$ cat src/rtl/fetch_pkg.sv
// Shared definitions for the instruction fetch unit.
//   ADDR_W        : program counter / instruction memory address width
//   INSTR_W       : instruction word width
//   fetch_state_t : fetch FSM state encoding (START, REQ, HOLD)
package fetch_pkg;

    localparam int ADDR_W  = 10;
    localparam int INSTR_W = 16;

    typedef enum logic [1:0] {
        START = 2'd0,
        REQ   = 2'd1,
        HOLD  = 2'd2
    } fetch_state_t;

endpackage

$ cat src/rtl/fetch_if.sv
// Signal bundle between the fetch unit and its surroundings: the program
// counter register, instruction memory, the execute redirect path and the
// decode hand-off.
//   master : fetch unit side (drives pc_write/next_pc, imem_req/imem_addr,
//            ir_valid/ir/ir_pc)
//   slave  : environment side (drives pc, imem_ack/imem_rdata,
//            redirect/redirect_pc, ir_ready)
interface fetch_if;
    import fetch_pkg::*;

    logic [ADDR_W-1:0]  pc;
    logic               pc_write;
    logic [ADDR_W-1:0]  next_pc;

    logic               imem_req;
    logic [ADDR_W-1:0]  imem_addr;
    logic               imem_ack;
    logic [INSTR_W-1:0] imem_rdata;

    logic               redirect;
    logic [ADDR_W-1:0]  redirect_pc;

    logic               ir_valid;
    logic [INSTR_W-1:0] ir;
    logic [ADDR_W-1:0]  ir_pc;
    logic               ir_ready;

    modport master (
        input  pc, imem_ack, imem_rdata, redirect, redirect_pc, ir_ready,
        output pc_write, next_pc, imem_req, imem_addr, ir_valid, ir, ir_pc
    );

    modport slave (
        output pc, imem_ack, imem_rdata, redirect, redirect_pc, ir_ready,
        input  pc_write, next_pc, imem_req, imem_addr, ir_valid, ir, ir_pc
    );

endinterface

$ cat src/rtl/fetch_unit.sv
// Instruction fetch unit: issues one instruction-memory read at a time,
// loads the returned word into the instruction register for decode and
// steps or redirects the external program counter.
//   clk   : system clock, rising edge
//   reset : asynchronous, active-high
//   bus   : fetch_if.master (pc, imem_*, redirect*, ir*)
//
// state | meaning
// START | idle after reset, no request; next cycle requests from pc
// REQ   | read outstanding on imem_addr, waiting for imem_ack
// HOLD  | ir holds a valid instruction, waiting for decode to take it
module fetch_unit
    import fetch_pkg::*;
(
    input  logic    clk,
    input  logic    reset,
    fetch_if.master bus
);

    fetch_state_t state;
    // Set when a redirect hits an outstanding read: that read's data belongs
    // to the abandoned path and must be thrown away when it returns.
    logic         discard;

    always_comb begin
        bus.pc_write = 1'b0;
        bus.next_pc  = '0;
        if (!reset) begin
            if (bus.redirect) begin
                bus.pc_write = 1'b1;
                bus.next_pc  = bus.redirect_pc;
            end else if (state == REQ && bus.imem_ack && !discard) begin
                bus.pc_write = 1'b1;
                bus.next_pc  = bus.pc + ADDR_W'(1);
            end
        end
    end

    always_ff @(posedge clk or posedge reset) begin
        if (reset) begin
            state         <= START;
            discard       <= 1'b0;
            bus.imem_req  <= 1'b0;
            bus.imem_addr <= '0;
            bus.ir_valid  <= 1'b0;
            bus.ir        <= '0;
            bus.ir_pc     <= '0;
        end else begin
            case (state)
                START: begin
                    // pc is being overwritten this cycle on a redirect, so
                    // the target is taken directly instead of the stale pc.
                    state         <= REQ;
                    bus.imem_req  <= 1'b1;
                    bus.imem_addr <= bus.redirect ? bus.redirect_pc : bus.pc;
                end

                REQ: begin
                    if (bus.redirect) begin
                        bus.ir_valid <= 1'b0;
                        if (bus.imem_ack) begin
                            // Read completes now: drop it and restart at target.
                            bus.imem_addr <= bus.redirect_pc;
                            discard       <= 1'b0;
                        end else begin
                            // Address must stay put while the read is in flight.
                            discard <= 1'b1;
                        end
                    end else if (bus.imem_ack) begin
                        if (discard) begin
                            // pc already carries the redirect target by now.
                            discard       <= 1'b0;
                            bus.imem_addr <= bus.pc;
                        end else begin
                            bus.ir       <= bus.imem_rdata;
                            bus.ir_pc    <= bus.imem_addr;
                            bus.ir_valid <= 1'b1;
                            bus.imem_req <= 1'b0;
                            state        <= HOLD;
                        end
                    end
                end

                HOLD: begin
                    if (bus.redirect) begin
                        bus.ir_valid  <= 1'b0;
                        bus.imem_addr <= bus.redirect_pc;
                        bus.imem_req  <= 1'b1;
                        state         <= REQ;
                    end else if (bus.ir_ready) begin
                        bus.ir_valid  <= 1'b0;
                        bus.imem_addr <= bus.pc;
                        bus.imem_req  <= 1'b1;
                        state         <= REQ;
                    end
                end

                default: begin
                    state        <= START;
                    bus.imem_req <= 1'b0;
                    bus.ir_valid <= 1'b0;
                end
            endcase
        end
    end

endmodule

$ cat src/flat_wrapper.sv
// flat-port wrapper written by rule: the top's interface ports become plain ports
module fetch_unit_flat import fetch_pkg::*;
  (clk, reset, bus_pc, bus_imem_ack, bus_imem_rdata, bus_redirect, bus_redirect_pc, bus_ir_ready, bus_pc_write, bus_next_pc, bus_imem_req, bus_imem_addr, bus_ir_valid, bus_ir, bus_ir_pc);
  fetch_if bus_i ();
  input  logic clk;
  input  logic reset;
  input wire logic [$bits(bus_i.pc)-1:0] bus_pc;
  input wire logic [$bits(bus_i.imem_ack)-1:0] bus_imem_ack;
  input wire logic [$bits(bus_i.imem_rdata)-1:0] bus_imem_rdata;
  input wire logic [$bits(bus_i.redirect)-1:0] bus_redirect;
  input wire logic [$bits(bus_i.redirect_pc)-1:0] bus_redirect_pc;
  input wire logic [$bits(bus_i.ir_ready)-1:0] bus_ir_ready;
  output wire logic [$bits(bus_i.pc_write)-1:0] bus_pc_write;
  output wire logic [$bits(bus_i.next_pc)-1:0] bus_next_pc;
  output wire logic [$bits(bus_i.imem_req)-1:0] bus_imem_req;
  output wire logic [$bits(bus_i.imem_addr)-1:0] bus_imem_addr;
  output wire logic [$bits(bus_i.ir_valid)-1:0] bus_ir_valid;
  output wire logic [$bits(bus_i.ir)-1:0] bus_ir;
  output wire logic [$bits(bus_i.ir_pc)-1:0] bus_ir_pc;
  assign bus_i.pc = bus_pc;
  assign bus_i.imem_ack = bus_imem_ack;
  assign bus_i.imem_rdata = bus_imem_rdata;
  assign bus_i.redirect = bus_redirect;
  assign bus_i.redirect_pc = bus_redirect_pc;
  assign bus_i.ir_ready = bus_ir_ready;
  assign bus_pc_write = bus_i.pc_write;
  assign bus_next_pc = bus_i.next_pc;
  assign bus_imem_req = bus_i.imem_req;
  assign bus_imem_addr = bus_i.imem_addr;
  assign bus_ir_valid = bus_i.ir_valid;
  assign bus_ir = bus_i.ir;
  assign bus_ir_pc = bus_i.ir_pc;
  fetch_unit u_core (.clk(clk), .reset(reset), .bus(bus_i));
endmodule
$ cat config.mk
export PLATFORM = ihp-sg13g2
export DESIGN_NAME = fetch_unit_flat
export DESIGN_NICKNAME = d
export VERILOG_FILES = /design/src/rtl/fetch_pkg.sv /design/src/rtl/fetch_if.sv /design/src/rtl/fetch_unit.sv /design/src/flat_wrapper.sv
export SDC_FILE = /design/constraint.sdc
export NUM_CORES = 1
export LEC_CHECK = 0
export ABC_AREA = 1
export ABC_CLOCK_PERIOD_IN_PS = 1800
export BUFFER_PORTS_ARGS = -buffer_cell sg13g2_buf_2
export CAP_MARGIN = 30
export CORE_MARGIN = 18
export CORE_UTILIZATION = 49
export DETAILED_ROUTE_END_ITERATION = 6
export PLACE_DENSITY = 0.83
export SLEW_MARGIN = 20
export SYNTH_ARGS = -nofsm -noshare
export SYNTH_HDL_FRONTEND = slang
export SYNTH_SLANG_ARGS = --single-unit
$ cat constraint.sdc
create_clock -name clk -period 1.8 [get_ports clk]
set_input_delay 0.27 -clock clk [delete_from_list [all_inputs] [get_ports clk]]
set_output_delay 0.27 -clock clk [all_outputs]
set_load 0.05 [all_outputs]
$ cat ihp-sg13g2_excerpts/config.mk
# Excerpt of ihp-sg13g2/config.mk
# The design's config.mk overrides what is set with ?=.
export DONT_USE_CELLS += \
sg13g2_lgcp_1 \
sg13g2_sighold \
sg13g2_slgcp_1 \
sg13g2_dfrbp_2
export IO_PLACER_V ?= Metal2
export IO_PLACER_H ?= Metal3
export MIN_ROUTING_LAYER    ?= Metal2
export MAX_ROUTING_LAYER    ?= Metal5
$ cat ihp-sg13g2_excerpts/tech.lef
# Excerpt of ihp-sg13g2/lef/sg13g2_tech.lef
LAYER Metal1
  TYPE ROUTING ;
  DIRECTION HORIZONTAL ;
  PITCH 0.42 ;
  WIDTH 0.16 ;
END Metal1
LAYER Metal2
  TYPE ROUTING ;
  DIRECTION VERTICAL ;
  PITCH 0.48 ;
  WIDTH 0.20 ;
END Metal2
LAYER Metal3
  TYPE ROUTING ;
  DIRECTION HORIZONTAL ;
  PITCH 0.42 ;
  WIDTH 0.20 ;
END Metal3
LAYER Metal4
  TYPE ROUTING ;
  DIRECTION VERTICAL ;
  PITCH 0.48 ;
  WIDTH 0.20 ;
END Metal4
LAYER Metal5
  TYPE ROUTING ;
  DIRECTION HORIZONTAL ;
  PITCH 0.42 ;
  WIDTH 0.20 ;
END Metal5
# Excerpt of ihp-sg13g2/lef/sg13g2_stdcell.lef
SITE CoreSite
  CLASS CORE ;
  SIZE 0.48 BY 3.78 ;
END CoreSite
$ cat ihp-sg13g2_excerpts/setRC.tcl
# Excerpt of ihp-sg13g2/setRC.tcl
# Resistance in kohm and capacitance in pF, per um of wire. Final timing uses extracted values instead.
set_layer_rc -layer Metal2 -resistance 2.53519E-03 -capacitance 1.69121E-04
set_layer_rc -layer Metal3 -resistance 1.54329E-03 -capacitance 1.82832E-04
set_layer_rc -layer Metal4 -resistance 6.31424E-04 -capacitance 1.66454E-04
set_layer_rc -layer Metal5 -resistance 6.84051E-04 -capacitance 8.57431E-05
set_wire_rc -signal -resistance 2.07259E-03 -capacitance 1.73072E-04
set_wire_rc -clock -resistance 2.48603E-03 -capacitance 1.44812E-04
$ cat ihp-sg13g2_excerpts/cells.lib
/* Excerpt of the cell library that the flow read, with its values unchanged. Cells: for some kinds
   of gate, the type with the most total area after synthesis of the first run. Some cells of the
   worst setup path after synthesis of the first run are included. Delay tables are given for some
   arcs of that path. Further tables are examples, with their first few index points only.
   Everything else is left out. */
/* ihp-sg13g2/lib/sg13g2_stdcell_typ_1p20V_25C.lib */
library (sg13g2_stdcell_typ_1p20V_25C) {
  delay_model : table_lookup;
  capacitive_load_unit (1,pf);
  leakage_power_unit : "1pW";
  time_unit : "1ns";
  voltage_unit : "1V";
  nom_temperature : 25;
  nom_voltage : 1.2;
  operating_conditions (sg13g2_stdcell_typ_1p20V_25C) {
    process : 1;
    temperature : 25;
    voltage : 1.2;
  }
  lu_table_template (TIMING_DELAY_7x7ds1) {
    variable_1 : input_net_transition;
    variable_2 : total_output_net_capacitance;
  }
  power_lut_template (passive_POWER_7x1ds1) {
    variable_1 : input_transition_time;
  }
  cell (sg13g2_buf_2) {
    area : 9.072;
    pin (X) {
      direction : "output";
      function : "A";
      timing () {
        related_pin : "A";
        timing_sense : positive_unate;
        timing_type : combinational;
        cell_rise (TIMING_DELAY_7x7ds1) {
          index_1 ("0.0186, 0.0966, 0.174, 0.3294, 0.6408, 1.263, 2.5074");
          index_2 ("0.001, 0.0468, 0.078, 0.1296, 0.216, 0.36, 0.6");
          values ( \
            "0.0560683, 0.126202, 0.169967, 0.241918, 0.362315, 0.562233, 0.895548", \
            "0.0935084, 0.164723, 0.20844, 0.280341, 0.400506, 0.601202, 0.934418", \
            "0.117733, 0.190429, 0.234213, 0.306203, 0.42641, 0.626761, 0.960431", \
            "0.152792, 0.229717, 0.272788, 0.344359, 0.46425, 0.664215, 0.997503", \
            "0.200937, 0.287749, 0.330368, 0.401223, 0.520785, 0.719891, 1.05289", \
            "0.26609, 0.368462, 0.411913, 0.48229, 0.601108, 0.800279, 1.13212", \
            "0.354724, 0.48041, 0.528316, 0.600564, 0.719995, 0.917843, 1.24889" \
          );
        }
      }
    }
    pin (A) {
      direction : "input";
      capacitance : 0.00261926;
    }
  }
  cell (sg13g2_dfrbpq_1) {
    area : 48.9888;
    cell_leakage_power : 510.516;
    pin (Q) {
      direction : "output";
      function : "IQ";
      timing () {
        related_pin : "CLK";
        timing_sense : non_unate;
        timing_type : rising_edge;
        cell_rise (TIMING_DELAY_7x7ds1) {
          index_1 ("0.0186, 0.0966, 0.174, 0.3294, 0.6408, 1.263, 2.5074");
          index_2 ("0.001, 0.0234, 0.039, 0.0648, 0.108, 0.18, 0.3");
          values ( \
            "0.156312, 0.221556, 0.264872, 0.336742, 0.456284, 0.655461, 0.98727", \
            "0.193883, 0.259702, 0.303134, 0.374646, 0.494267, 0.693571, 1.02603", \
            "0.219552, 0.28525, 0.328671, 0.400172, 0.519756, 0.718981, 1.05283", \
            "0.258003, 0.323679, 0.367198, 0.438686, 0.558207, 0.75734, 1.0894", \
            "0.313349, 0.378983, 0.422406, 0.494019, 0.613563, 0.812697, 1.14462", \
            "0.389671, 0.455303, 0.498808, 0.570266, 0.689911, 0.889149, 1.22102", \
            "0.492522, 0.55849, 0.601935, 0.673454, 0.793027, 0.992345, 1.32417" \
          );
        }
      }
    }
    pin (CLK) {
      direction : "input";
      capacitance : 0.00276968;
      internal_power () {
        rise_power (passive_POWER_7x1ds1) {
          index_1 ("0.0186, 0.0966, 0.174");
          values ( \
            "0.0110468, 0.0106605, 0.0106869" \
          );
        }
      }
    }
    pin (D) {
      direction : "input";
      capacitance : 0.00141962;
    }
    pin (RESET_B) {
      direction : "input";
      capacitance : 0.00508666;
    }
    ff (IQ,IQN) {
      clear : "RESET_B'";
      clocked_on : "CLK";
      next_state : "D";
    }
  }
  cell (sg13g2_mux2_1) {
    area : 18.144;
    cell_leakage_power : 246.339;
    pin (X) {
      direction : "output";
      function : "(!S*A0)+(S*A1)";
    }
    pin (A0) {
      direction : "input";
      capacitance : 0.00278055;
    }
    pin (A1) {
      direction : "input";
      capacitance : 0.00288461;
    }
    pin (S) {
      direction : "input";
      capacitance : 0.00505031;
    }
  }
  cell (sg13g2_nand2_1) {
    area : 7.2576;
    cell_leakage_power : 81.2456;
    pin (Y) {
      direction : "output";
      function : "!(A*B)";
    }
    pin (A) {
      direction : "input";
      capacitance : 0.00288593;
    }
    pin (B) {
      direction : "input";
      capacitance : 0.00297812;
    }
  }
  cell (sg13g2_nor2_2) {
    area : 10.8864;
    pin (Y) {
      direction : "output";
      function : "!(A+B)";
      timing () {
        related_pin : "B";
        timing_sense : negative_unate;
        timing_type : combinational;
        cell_rise (TIMING_DELAY_7x7ds1) {
          index_1 ("0.0186, 0.0966, 0.174, 0.3294, 0.6408, 1.263, 2.5074");
          index_2 ("0.001, 0.0234, 0.039, 0.0648, 0.108, 0.18, 0.3");
          values ( \
            "0.0310609, 0.0993172, 0.144975, 0.219761, 0.344584, 0.552478, 0.899323", \
            "0.0515849, 0.133242, 0.179925, 0.255235, 0.380412, 0.588677, 0.935714", \
            "0.062146, 0.161613, 0.212425, 0.289809, 0.415365, 0.623506, 0.970105", \
            "0.0767924, 0.204997, 0.266687, 0.354271, 0.486423, 0.696637, 1.04305", \
            "0.0960221, 0.26652, 0.346924, 0.456857, 0.612191, 0.839146, 1.19266", \
            "0.121341, 0.34647, 0.454533, 0.599503, 0.797765, 1.07213, 1.46405", \
            "0.153764, 0.45101, 0.594452, 0.790402, 1.05603, 1.41106, 1.90204" \
          );
        }
      }
    }
    pin (A) {
      direction : "input";
      capacitance : 0.00580332;
    }
    pin (B) {
      direction : "input";
      capacitance : 0.00560432;
    }
  }
}
Word-level counts from Yosys, hierarchy flattened
Cells that the tools add are included.
Word-level totals
  register bits: 41
  output and inout bits: 49
Cells by class
  add/subtract/negate cells: 1
  equality and inequality tests: 9
  mux-type cells: 35
  bitwise logic cells: 3
  reductions and logical operators: 11
Operator list (count)
  10-bit 2-to-1 mux: 10
  10-bit one-hot mux with 3 select lines: 1
  1-bit 2-to-1 mux: 16
  4-bit AND reduction: 4
  10-bit by 1-bit adder with 10-bit output (second input constant): 1
  2-bit 2-to-1 mux: 5
  3-bit inequality test (second input constant): 3
  2-bit inequality test (second input constant): 3
  1-bit one-hot mux with 3 select lines: 2
  2-bit one-hot mux with 3 select lines: 1
  3-bit by 2-bit inequality test with 1-bit output (second input constant): 1
  1-bit NOT: 3
  3-bit nonzero test: 1
  2-bit by 1-bit == test with 1-bit output (second input constant): 1
  2-bit == test (second input constant): 1
  1-bit logical AND: 2
  2-bit zero test: 1
  2-bit AND reduction: 1
  2-bit nonzero test: 1
  1-bit zero test: 1

Longest topological paths before layout
Gate-level depths: netlist of the first run.
  depth after elaboration: 6
  depth in mapped cells: 8
  mapped depth without buffers: 8

Worst setup path before layout of the first run
Ideal clock, no wire load.
  path kind: reg-to-output
  start point: reg u_core.state[0]
  end point: out bus_next_pc[1]
  data arrival time: 1296 ps
  data required time: 1530 ps
  slack: 234 ps
  cell stages (with the launch flop): 8
  cells stage by stage: dfrbpq_1 inv_1 nor2_1 nand3b_1 nor2_2 buf_2 nand3_1 a21oi_1
Between the ends
  word-level cells in the longest chain between the ends: 6
RTL lines
  start: declaration: line fetch_unit.sv:20  | fetch_state_t state;
  start signal: assignment: line fetch_unit.sv:41  | state <= START;
  start signal: assignment: line fetch_unit.sv:53  | state <= REQ;
  start signal: assignment: line fetch_unit.sv:79  | state <= HOLD;
  2-bit by 1-bit == test with 1-bit output: line fetch_unit.sv:32  | end else if (state == REQ && bus.imem_ack && !discard) begin
  1-bit logical AND (2 in series): line fetch_unit.sv:32
  10-bit 2-to-1 mux: line fetch_unit.sv:32
  10-bit 2-to-1 mux: line fetch_unit.sv:29  | if (bus.redirect) begin
  10-bit 2-to-1 mux: line fetch_unit.sv:28  | if (!reset) begin
  end: declaration: line flat_wrapper.sv:14  | output wire logic [$bits(bus_i.next_pc)-1:0] bus_next_pc;
No other way between the ends.

Worst setup path in the final report of the first run
  start point: reg u_core.state[0]
  end point: out bus_next_pc[8]
Same word-level chain as after synthesis.

The excerpt's cells in the synthesized netlist of the first run
Cells by type
  dfrbpq_1: count 40, area of all instances 1959.6 um^2
  mux2_1: count 16, area of all instances 290.3 um^2
  nand2_1: count 32, area of all instances 232.2 um^2
  buf_2: count 4, area of all instances 36.3 um^2
  nor2_2: count 1, area of all instances 10.9 um^2
  types not in the excerpt (15): count 122, area of all instances 1027.0 um^2
  total: count 215, area of all instances 3556.2 um^2

Slew, load and delay along the worst setup path after synthesis of the first run
Ideal clock, no wire load.
Start of the path
  path kind: reg-to-output
  launch clock arrival: 0.0000 ns
Arc by arc
  dfrbpq_1: arc CLK -> Q, edge in and out rise -> rise, slew at the input 0.0000 ns, fanout 5, load capacitance 0.0625 pF, cell delay 0.3212 ns, arrival at the output 0.3212 ns
  inv_1: arc A -> Y, edge in and out rise -> fall, slew at the input 0.2597 ns, fanout 1, load capacitance 0.0028 pF, cell delay 0.0679 ns, arrival at the output 0.3892 ns
  nor2_1: arc B -> Y, edge in and out fall -> rise, slew at the input 0.0522 ns, fanout 3, load capacitance 0.0091 pF, cell delay 0.0954 ns, arrival at the output 0.4845 ns
  nand3b_1: arc B -> Y, edge in and out rise -> fall, slew at the input 0.0976 ns, fanout 2, load capacitance 0.0085 pF, cell delay 0.1298 ns, arrival at the output 0.6144 ns
  nor2_2: arc B -> Y, edge in and out fall -> rise, slew at the input 0.1024 ns, fanout 2, load capacitance 0.0114 pF, cell delay 0.0908 ns, arrival at the output 0.7052 ns
  buf_2: arc A -> X, edge in and out rise -> rise, slew at the input 0.0773 ns, fanout 10, load capacitance 0.0466 pF, cell delay 0.1549 ns, arrival at the output 0.8601 ns
  nand3_1: arc A -> Y, edge in and out rise -> fall, slew at the input 0.1040 ns, fanout 1, load capacitance 0.0030 pF, cell delay 0.0846 ns, arrival at the output 0.9447 ns
  a21oi_1: arc A1 -> Y, edge in and out fall -> rise, slew at the input 0.0647 ns, fanout 1, load capacitance 0.0500 pF, cell delay 0.3517 ns, arrival at the output 1.2964 ns
End of the path
  data arrival time: 1.2964 ns
  data required time: 1.5300 ns
  slack: 0.2336 ns

==> metrics.md, run 1 <==
| Metric | Value |
|---|---|
| Run status | `completed` |
| Post-cts hold buffer count | `0` |
| Max-slew violations | `0` |
| Ant. Diodes | `0` |
| Worst vdd ir | `7430 µV` |
| Final Net Count | `365` |
| WHS Path Cells | `2` |
| Hold_ws | `0.236 ns` |
| Wire length per cell | `23.7 µm` |
| Worst-Skew Late Latency | `0.22 ns` |
| Fin cells | `322` |
| Mean Syn Cell Area | `16.5 µm²` |
| Synth area leader | `dfrbpq_1` |
| P&R area growth vs syn | `27.2%` |
| Pins over their fanout limit | `0` |
| First-pass GRT wire length | `11.5 mm` |
| Synth top area cells | `dfrbpq_1, mux2_1, nand2_1, a21oi_1, o21ai_1` |
| Placer Congestion | `0.500` |
| Routing usage on Metal3 | `10.8%` |
| PD cells | `844 nW/µm²` |
| Antenna viol nets, final | `0` |
| Synth top area share | `55.1%` |
| Commonest cells in the netlist | `dfrbpq_1, nand2_1, inv_1, a21oi_1, o21ai_1` |
| DP Wirelength | `6.45 mm` |
| Drt first pass iters | `4` |
| CP startpoint | `u_core.state[0]$_DFFE_PP0P_` |
| Multi-input logic area | `1290 µm²` |
| Crit Path Class | `reg -> out` |
| Worst EP arrival | `1.41 ns` |
| Die Y | `121 µm` |
| Critical Path RT | `1.53 ns` |
| Vias in the first global route | `1,832` |
| Root buf cell | `buf_4` |
| # IOs | `90` |
| PortBufs | `89` |
| Post-Syn Area | `3560 µm²` |
| Post-Synthesis Cells | `215` |
| Global-route usage over all layers | `7.14%` |
| Mapped Nets | `256` |
| R2r setup slk | `0.37 ns` |
| Post-Route Utilization | `64.4%` |
| Slew margin rel. | `87.1%` |
| Final Critical Period | `1.68 ns` |
| Fill count | `378` |
| Min-delay worst type | `in -> reg` |
| Worst-Margin Slew | `0.324 ns` |
| Iteration-0 DRC Markers | `57` |
| CTS tree | `built` |
| Largest net degree at the start of global routing | `9` |
| Post-CTS setup buffers | `0` |
| Tap cells | `0` |
| Worst-case reg-to-reg path depth | `8` |
| FF+latch area | `1960 µm²` |
| Row count | `22` |
| Hold path endpoint | `u_core.bus.ir[2]$_DFFE_PP0P_` |
| Initial core utilization | `50.6%` |
| Via density | `5.45` |
| Static leakage | `181 nW` |
| GR Layer Usage Metal2 | `18.7%` |
| Clock tree sinks | `40` |
| CTS-repair resized insts | `0` |
| RR Endpoint | `u_core.bus.ir[13]$_DFFE_PP0P_` |
| Initial antenna violation count | `0` |
| Setup crit start kind | `register` |
| Worst-path fanout max | `6` |
| Crit end category | `primary output` |
| MaxCap Viol Count | `0` |
| Clock Path Buffers | `2` |
| Overflow after GRT | `0` |
| Power Total | `3.82 mW` |
| Sequential element share of the synthesized area | `55.1%` |
| DR DRC count | `0` |
| CTS Buf Count | `9` |
| Placed Cells | `313` |
| Yosys warning count | `1` |
| Reg clk slew, reported paths | `0.04 ns` |
| Detailed Route WL | `7.65 mm` |
| Total core area | `7030 µm²` |
| Reg-to-reg startpoint | `u_core.state[0]$_DFFE_PP0P_` |
| Vias after detailed routing | `1,754` |
| Part of the cycle the worst path needs | `93.3%` |
| Netlist cell types | `20` |
| Die area | `14,700 µm²` |
| Main synth FF type | `dfrbpq_1` |
| Worst Hold Launch | `bus_imem_rdata[2]` |
| Synth Register Bits | `40` |
| Clock Skews | `0.00579 ns` |
| GRT busiest layer | `Metal2` |
| FMAX | `595 MHz` |
| Setup TNS | `0 ns` |
| Layout cell share with drive strength beyond 1 | `33.2%` |
| H-tree depth | `3` |
| RSZ-0062 raised after global routing | `false` |
| Final Hold Viols | `0` |
| Die X-Extent | `121 µm` |
| Final-report setup violation count | `0` |
| GRT Metal4 Usage | `0%` |
| Most frequent cell after synthesis | `dfrbpq_1` |
## layout by cell type (no fill, tap or decap)
master    synthesis  routed
mux2_1           16      16
buf_2             4      91
nand2_2           2       2
nor2_2            1       1
nand3b_1          1       1
buf_4             2       9
buf_1             3      17
nand2_1          32      32
nand3_1          11      11
buf_8             2       1
dfrbpq_1         40      40
nor4_1            1       1
o21ai_1          23      23
nor3_2            2       2
a221oi_1          1       1
inv_1            31      31
inv_2             1       1
nand2b_1          3       3
a21oi_1          23      23
nor2_1           16      16
## per-layer routing
layer | wire, µm | share of wire [%] | vias to the layer above
Metal5 | 0 | 0 | -
Metal4 | 122 | 1.6 | 0
Metal3 | 3110 | 41 | 29
Metal2 | 4410 | 58 | 777
Metal1 | - | - | 948
## stage by stage
step | setup WS, ns | cell area, µm²
CTS | 0.0823 | 4520
detailed placement | 0.192 | 4390
global route | 0.00725 | 4530
global placement | 0.280 | 4390
floorplan | 0.234 | 3560
finish | 0.120 | 4530
## sequential cells by signal (all words and copies together), names as in the netlist
register / flops
u_core.bus.imem_addr: 10
u_core.discard: 1
u_core.bus.ir: 16
u_core.bus.ir_valid: 1
u_core.state: 2
u_core.bus.ir_pc: 10
## worst max-delay path, cell delays in order, from the launching register on
cell,delay [ns]
dfrbpq_1,0.23
inv_1,0.05
nor2_1,0.10
nand3b_1,0.15
nor2_2,0.15
buf_2,0.15
nand3_1,0.11
a21oi_1,0.09
buf_2,0.17
## final cells by class
type                    instances  area share [%]
multi-input cells             132            28.4
repair buffers                109            21.5
inverters                      32            3.89
flip-flops and latches         40            43.3
clock buffers                   9            2.89
## kinds of logic after synthesis
group	after synthesis	share of synthesized area, %
AO/OA/AOI/OAI	47	12.1
buffers and inverters	43	8.72
flip-flops	40	55.1
multiplexers	16	8.16
AND/OR/NAND/NOR	69	15.9
## worst max-delay path by stage
stage	to	depth (start not counted)
3_5_place_dp	bus_next_pc[8]	10
2_1_floorplan	bus_next_pc[1]	7
3_3_place_gp	bus_next_pc[9]	10
6_report	bus_next_pc[8]	8
4_1_cts	bus_next_pc[8]	8
5_1_grt	bus_next_pc[8]	8
## where the power goes
group	total, mW	internal (mW)	switching, mW
Sequential	1.91	1.77	0.133
Clock	0.369	0.183	0.186
Combinational	1.54	0.464	1.08
Power figures use the tool's default switching activity.
==> run 2, diff against run 1 <==
==> constraint.sdc (replaced) <==
create_clock -name clk -period 1.8 [get_ports clk]
set_input_delay 0.18 -clock clk [delete_from_list [all_inputs] [get_ports clk]]
set_output_delay 0.18 -clock clk [all_outputs]
set_load 0.05 [all_outputs]
==> metrics.md, run 2 (synthesized netlist as in run 1, its figures left out) <==
| Metric | Value |
|---|---|
| Initial core utilization | `50.6%` |
| Row count | `22` |
| Drt first pass iters | `4` |
| Slew margin rel. | `87.9%` |
| Critical-path cell list | `inv_1 > nor2_2 > nand3b_1 > nor2_2 > buf_1 > buf_1 > nand3_1 > a21oi_1 > buf_2` |
| Worst vdd ir | `8270 µV` |
| Setup crit start kind | `register` |
| Static leakage | `177 nW` |
| Die X-Extent | `121 µm` |
| Reg clk slew, reported paths | `0.04 ns` |
| Worst-Margin Slew | `0.304 ns` |
| Antenna viol nets, final | `0` |
| Crit Path Class | `reg -> out` |
| Hold_ws | `0.145 ns` |
| WHS Path Cells | `2` |
| Crit end category | `primary output` |
| Placer Congestion | `0.499` |
| Overflow after GRT | `0` |
| CP startpoint | `u_core.state[0]$_DFFE_PP0P_` |
| Iteration-0 DRC Markers | `97` |
| Global-route usage over all layers | `7.26%` |
| Final Net Count | `370` |
| Setup TNS | `0 ns` |
| Worst-path fanout max | `6` |
| RSZ-0062 raised after global routing | `false` |
| Run status | `completed` |
| Clock tree sinks | `40` |
| Slowest Stage Delay on Critical Path | `0.23 ns` |
| Part of the cycle the worst path needs | `90.5%` |
| P&R area growth vs syn | `27.9%` |
| Final Hold Viols | `0` |
| Biggest regs | `u_core.bus.ir (16), u_core.bus.imem_addr (10), u_core.bus.ir_pc (10)` |
| Clock Skews | `0.00706 ns` |
| RR Endpoint | `u_core.bus.ir[5]$_DFFE_PP0P_` |
| Pins over their fanout limit | `0` |
| Delay-heaviest family, CP | `simple AND/OR/NAND/NOR gates` |
| Final Critical Period | `1.63 ns` |
| Via density | `5.46` |
| Slowest cell on crit path | `dfrbpq_1` |
| Fill count | `388` |
| PD cells | `844 nW/µm²` |
| Max-slew violations | `0` |
| Min-delay worst type | `in -> reg` |
| Clock Path Buffers | `2` |
| WP depth | `9` |
| R2r setup slk | `0.37 ns` |
| Die area | `14,700 µm²` |
| PortBufs | `89` |
| Crit path to | `bus_next_pc[6]` |
| Vias after detailed routing | `1,786` |
| Ant. Diodes | `0` |
| Largest net degree at the start of global routing | `9` |
| DR DRC count | `0` |
| CTS tree | `built` |
| # IOs | `90` |
| First-pass GRT wire length | `11.6 mm` |
| FMAX | `614 MHz` |
| Worst-case reg-to-reg path depth | `7` |
| Layout cell share with drive strength beyond 1 | `32.7%` |
| Reg-to-reg startpoint | `u_core.state[0]$_DFFE_PP0P_` |
| DP Wirelength | `6.47 mm` |
| MaxCap Viol Count | `0` |
| Biggest register | `u_core.bus.ir` |
| Most frequent cells in the layout | `buf_2, dfrbpq_1, nand2_1` |
| CTS Buf Count | `9` |
| Die Y | `121 µm` |
| Wire length per cell | `24.1 µm` |
| Commonest non-fill, non-tap cell in the layout | `buf_2` |
| Worst-Skew Late Latency | `0.22 ns` |
| Root buf cell | `buf_4` |
| Final-report setup violation count | `0` |
| Total core area | `7030 µm²` |
| Detailed Route WL | `7.88 mm` |
| Initial antenna violation count | `0` |
| Critical Path RT | `1.62 ns` |
| Vias in the first global route | `1,811` |
| Largest register FFs | `16` |
| CP Buf/Inv Count | `4` |
| Tap cells | `0` |
| H-tree depth | `3` |
| Worst EP arrival | `1.45 ns` |
-- run 2: layout make-up --
| class | count | area (µm²) | area share (%) |
|---|---|---|---|
| sequential | 40 | 1960 | 43.1 |
| multi-input combinational | 132 | 1290 | 28.4 |
| timing repair buffer | 114 | 992 | 21.8 |
| inverter | 32 | 176 | 3.87 |
| clock buffer | 9 | 131 | 2.87 |
-- run 2: metal layers --
metal	routed length, µm	global-route usage, %
Metal4	231	0
Metal2	4410	19.5
Metal5	0	0
Metal3	3230	10.6
-- run 2: how the worst min path moves through the flow --
stage                                         start                              end  slack, ns
detailed placement  u_core.bus.ir_valid$_DFFE_PP0P_  u_core.bus.ir_valid$_DFFE_PP0P_       0.30
CTS                              bus_imem_rdata[10]    u_core.bus.ir[10]$_DFFE_PP0P_       0.14
finish                           bus_imem_rdata[10]    u_core.bus.ir[10]$_DFFE_PP0P_       0.15
floorplan                u_core.discard$_DFFE_PP0P_       u_core.discard$_DFFE_PP0P_       0.29
global route                      bus_imem_rdata[2]     u_core.bus.ir[2]$_DFFE_PP0P_       0.13
global placement    u_core.bus.ir_pc[0]$_DFFE_PP0P_  u_core.bus.ir_pc[0]$_DFFE_PP0P_       0.29
-- run 2: stage by stage --
| stage | cells | util (%) | power [mW] | cell area (µm²) | worst slack (ns) |
|---|---|---|---|---|---|
| after floorplan | 215 | - | 3.00 | 3560 | 0.324 |
| after global placement | 313 | 62.3 | 3.44 | 4380 | 0.406 |
| after detailed placement | 313 | 62.3 | 3.48 | 4380 | 0.309 |
| after CTS | 322 | 64.2 | 3.86 | 4510 | 0.121 |
| after global routing | 327 | 64.7 | 4.01 | 4550 | 0.0315 |
| final | 327 | 64.7 | 3.84 | 4550 | 0.170 |
-- run 2: report_power, final --
group	total, mW	internal [mW]	switching (mW)
clock	0.373	0.183	0.190
combinational	1.56	0.464	1.09
sequential	1.91	1.77	0.136
total	3.84	2.42	1.42
-- run 2: what timing repair did --
action,CTS,global route
gates resized for setup,0,2
hold buffers,0,0
endpoints found under the setup margin,0,6
setup buffers,0,5
==> run 3, diff against run 2 <==
- PLACE_DENSITY: 0.83 -> 0.81
==> metrics.md, run 3 (synthesized netlist as in run 1, its figures left out) <==
| Metric | Value |
|---|---|
| Clock tree sinks | `40` |
| Detailed Route WL | `7.42 mm` |
| R2r setup slk | `0.35 ns` |
| DR DRC count | `0` |
| Overflow after GRT | `0` |
| Worst vdd ir | `7920 µV` |
| Biggest register | `u_core.bus.ir` |
| Die Y | `121 µm` |
| # IOs | `90` |
| Crit end category | `primary output` |
| CTS tree | `built` |
| Placer Congestion | `0.535` |
| Die X-Extent | `121 µm` |
| H-tree depth | `3` |
| Biggest regs | `u_core.bus.ir (16), u_core.bus.imem_addr (10), u_core.bus.ir_pc (10)` |
| Clock Skews | `0.00736 ns` |
| Largest net degree at the start of global routing | `9` |
| DP Wirelength | `6.18 mm` |
| PD cells | `843 nW/µm²` |
| Via density | `5.40` |
| Crit Path Class | `reg -> out` |
| Final-report setup violation count | `0` |
| Clock Path Buffers | `2` |
| Slowest cell on crit path | `dfrbpq_1` |
| Slowest Stage Delay on Critical Path | `0.22 ns` |
| Static leakage | `183 nW` |
| Worst EP arrival | `1.39 ns` |
| Slew margin rel. | `87.6%` |
| Post-Route Utilization | `64.3%` |
| Layout cell share with drive strength beyond 1 | `33.3%` |
| P&R area growth vs syn | `27.0%` |
| PortBufs | `89` |
| Initial core utilization | `50.6%` |
| Vias in the first global route | `1,792` |
| Post-CTS setup buffers | `0` |
| Critical-path cell list | `inv_1 > nor2_1 > nand3b_1 > nor2_2 > buf_8 > nand3_1 > a21oi_1 > buf_2` |
| Drt first pass iters | `4` |
| Min-delay worst type | `in -> reg` |
| Max-slew violations | `0` |
| Power Total | `3.81 mW` |
| Antenna viol nets, final | `0` |
| Run status | `completed` |
| Tap cells | `0` |
| Root buf cell | `buf_4` |
| Setup WS pre-CTS | `0.380 ns` |
| Die area | `14,700 µm²` |
| Most frequent cells in the layout | `buf_2, dfrbpq_1, nand2_1` |
| Global-route usage over all layers | `7.08%` |
| Ant. Diodes | `0` |
| First-pass GRT wire length | `11.2 mm` |
| Critical Path RT | `1.62 ns` |
| MaxCap Viol Count | `0` |
| CTS Buf Count | `9` |
| Setup TNS | `0 ns` |
| Vias after detailed routing | `1,735` |
| Commonest non-fill, non-tap cell in the layout | `buf_2` |
| Setup crit start kind | `register` |
| Iteration-0 DRC Markers | `82` |
| Worst-case reg-to-reg path depth | `8` |
| Reg clk slew, reported paths | `0.04 ns` |
| Final Hold Viols | `0` |
| Worst-Margin Slew | `0.311 ns` |
| Largest register FFs | `16` |
| Post-route setup slack | `0.232 ns` |
| Final Net Count | `364` |
| Worst-path fanout max | `8` |
| Pins over their fanout limit | `0` |
| Initial antenna violation count | `0` |
| Final Critical Period | `1.57 ns` |
| Total core area | `7030 µm²` |
| WHS Path Cells | `2` |
| Worst-Skew Late Latency | `0.23 ns` |
| RSZ-0062 raised after global routing | `false` |
| Wire length per cell | `23.1 µm` |
| Hold_ws | `0.141 ns` |
| Post-cts hold buffer count | `0` |
| Part of the cycle the worst path needs | `87.1%` |
| FMAX | `638 MHz` |
| Row count | `22` |
| CTS-repair resized insts | `0` |
run 3: area by class of cell:
cell class                 count  area, µm²
clock buffer                   9        131
timing repair buffer         108        965
multi-input combinational    132       1290
inverter                      32        176
fill                         366       2510
sequential                    40       1960
run 3: through the flow:
step / area, µm² / instances
after floorplan: 3560 / 215
after global placement: 4390 / 312
after detailed placement: 4390 / 312
after CTS: 4520 / 321
after global routing: 4520 / 321
final: 4520 / 321
run 3: worst paths after layout:
check	to	start
min in group asynchronous	u_core.bus.ir_pc[8]$_DFFE_PP0P_	reset
max reg2reg	u_core.bus.ir[1]$_DFFE_PP0P_	u_core.state[0]$_DFFE_PP0P_
max in group asynchronous	u_core.bus.ir[8]$_DFFE_PP0P_	reset
max	bus_next_pc[6]	u_core.state[0]$_DFFE_PP0P_
min reg2reg	u_core.bus.ir_valid$_DFFE_PP0P_	u_core.bus.ir_valid$_DFFE_PP0P_
min	u_core.bus.ir[11]$_DFFE_PP0P_	bus_imem_rdata[11]
run 3: critical path, delay by kind of cell, from the launching register on:
family	cells	cell delay [ns]
flops	1	0.22
compound gates	1	0.09
buf+inv	3	0.35
simple gates	4	0.50
run 3: per-layer routing:
| metal | wire (µm) | track usage (%) | part of all wire (%) |
|---|---|---|---|
| Metal3 | 3120 | 10.5 | 42 |
| Metal5 | 0 | 0 | 0 |
| Metal2 | 4110 | 18.9 | 55 |
| Metal4 | 194 | 0 | 2.6 |
run 3: power by group:
group / switching [mW] / internal, mW
Sequential: 0.134 / 1.77
Clock: 0.185 / 0.183
Combinational: 1.07 / 0.460
Total: 1.39 / 2.42
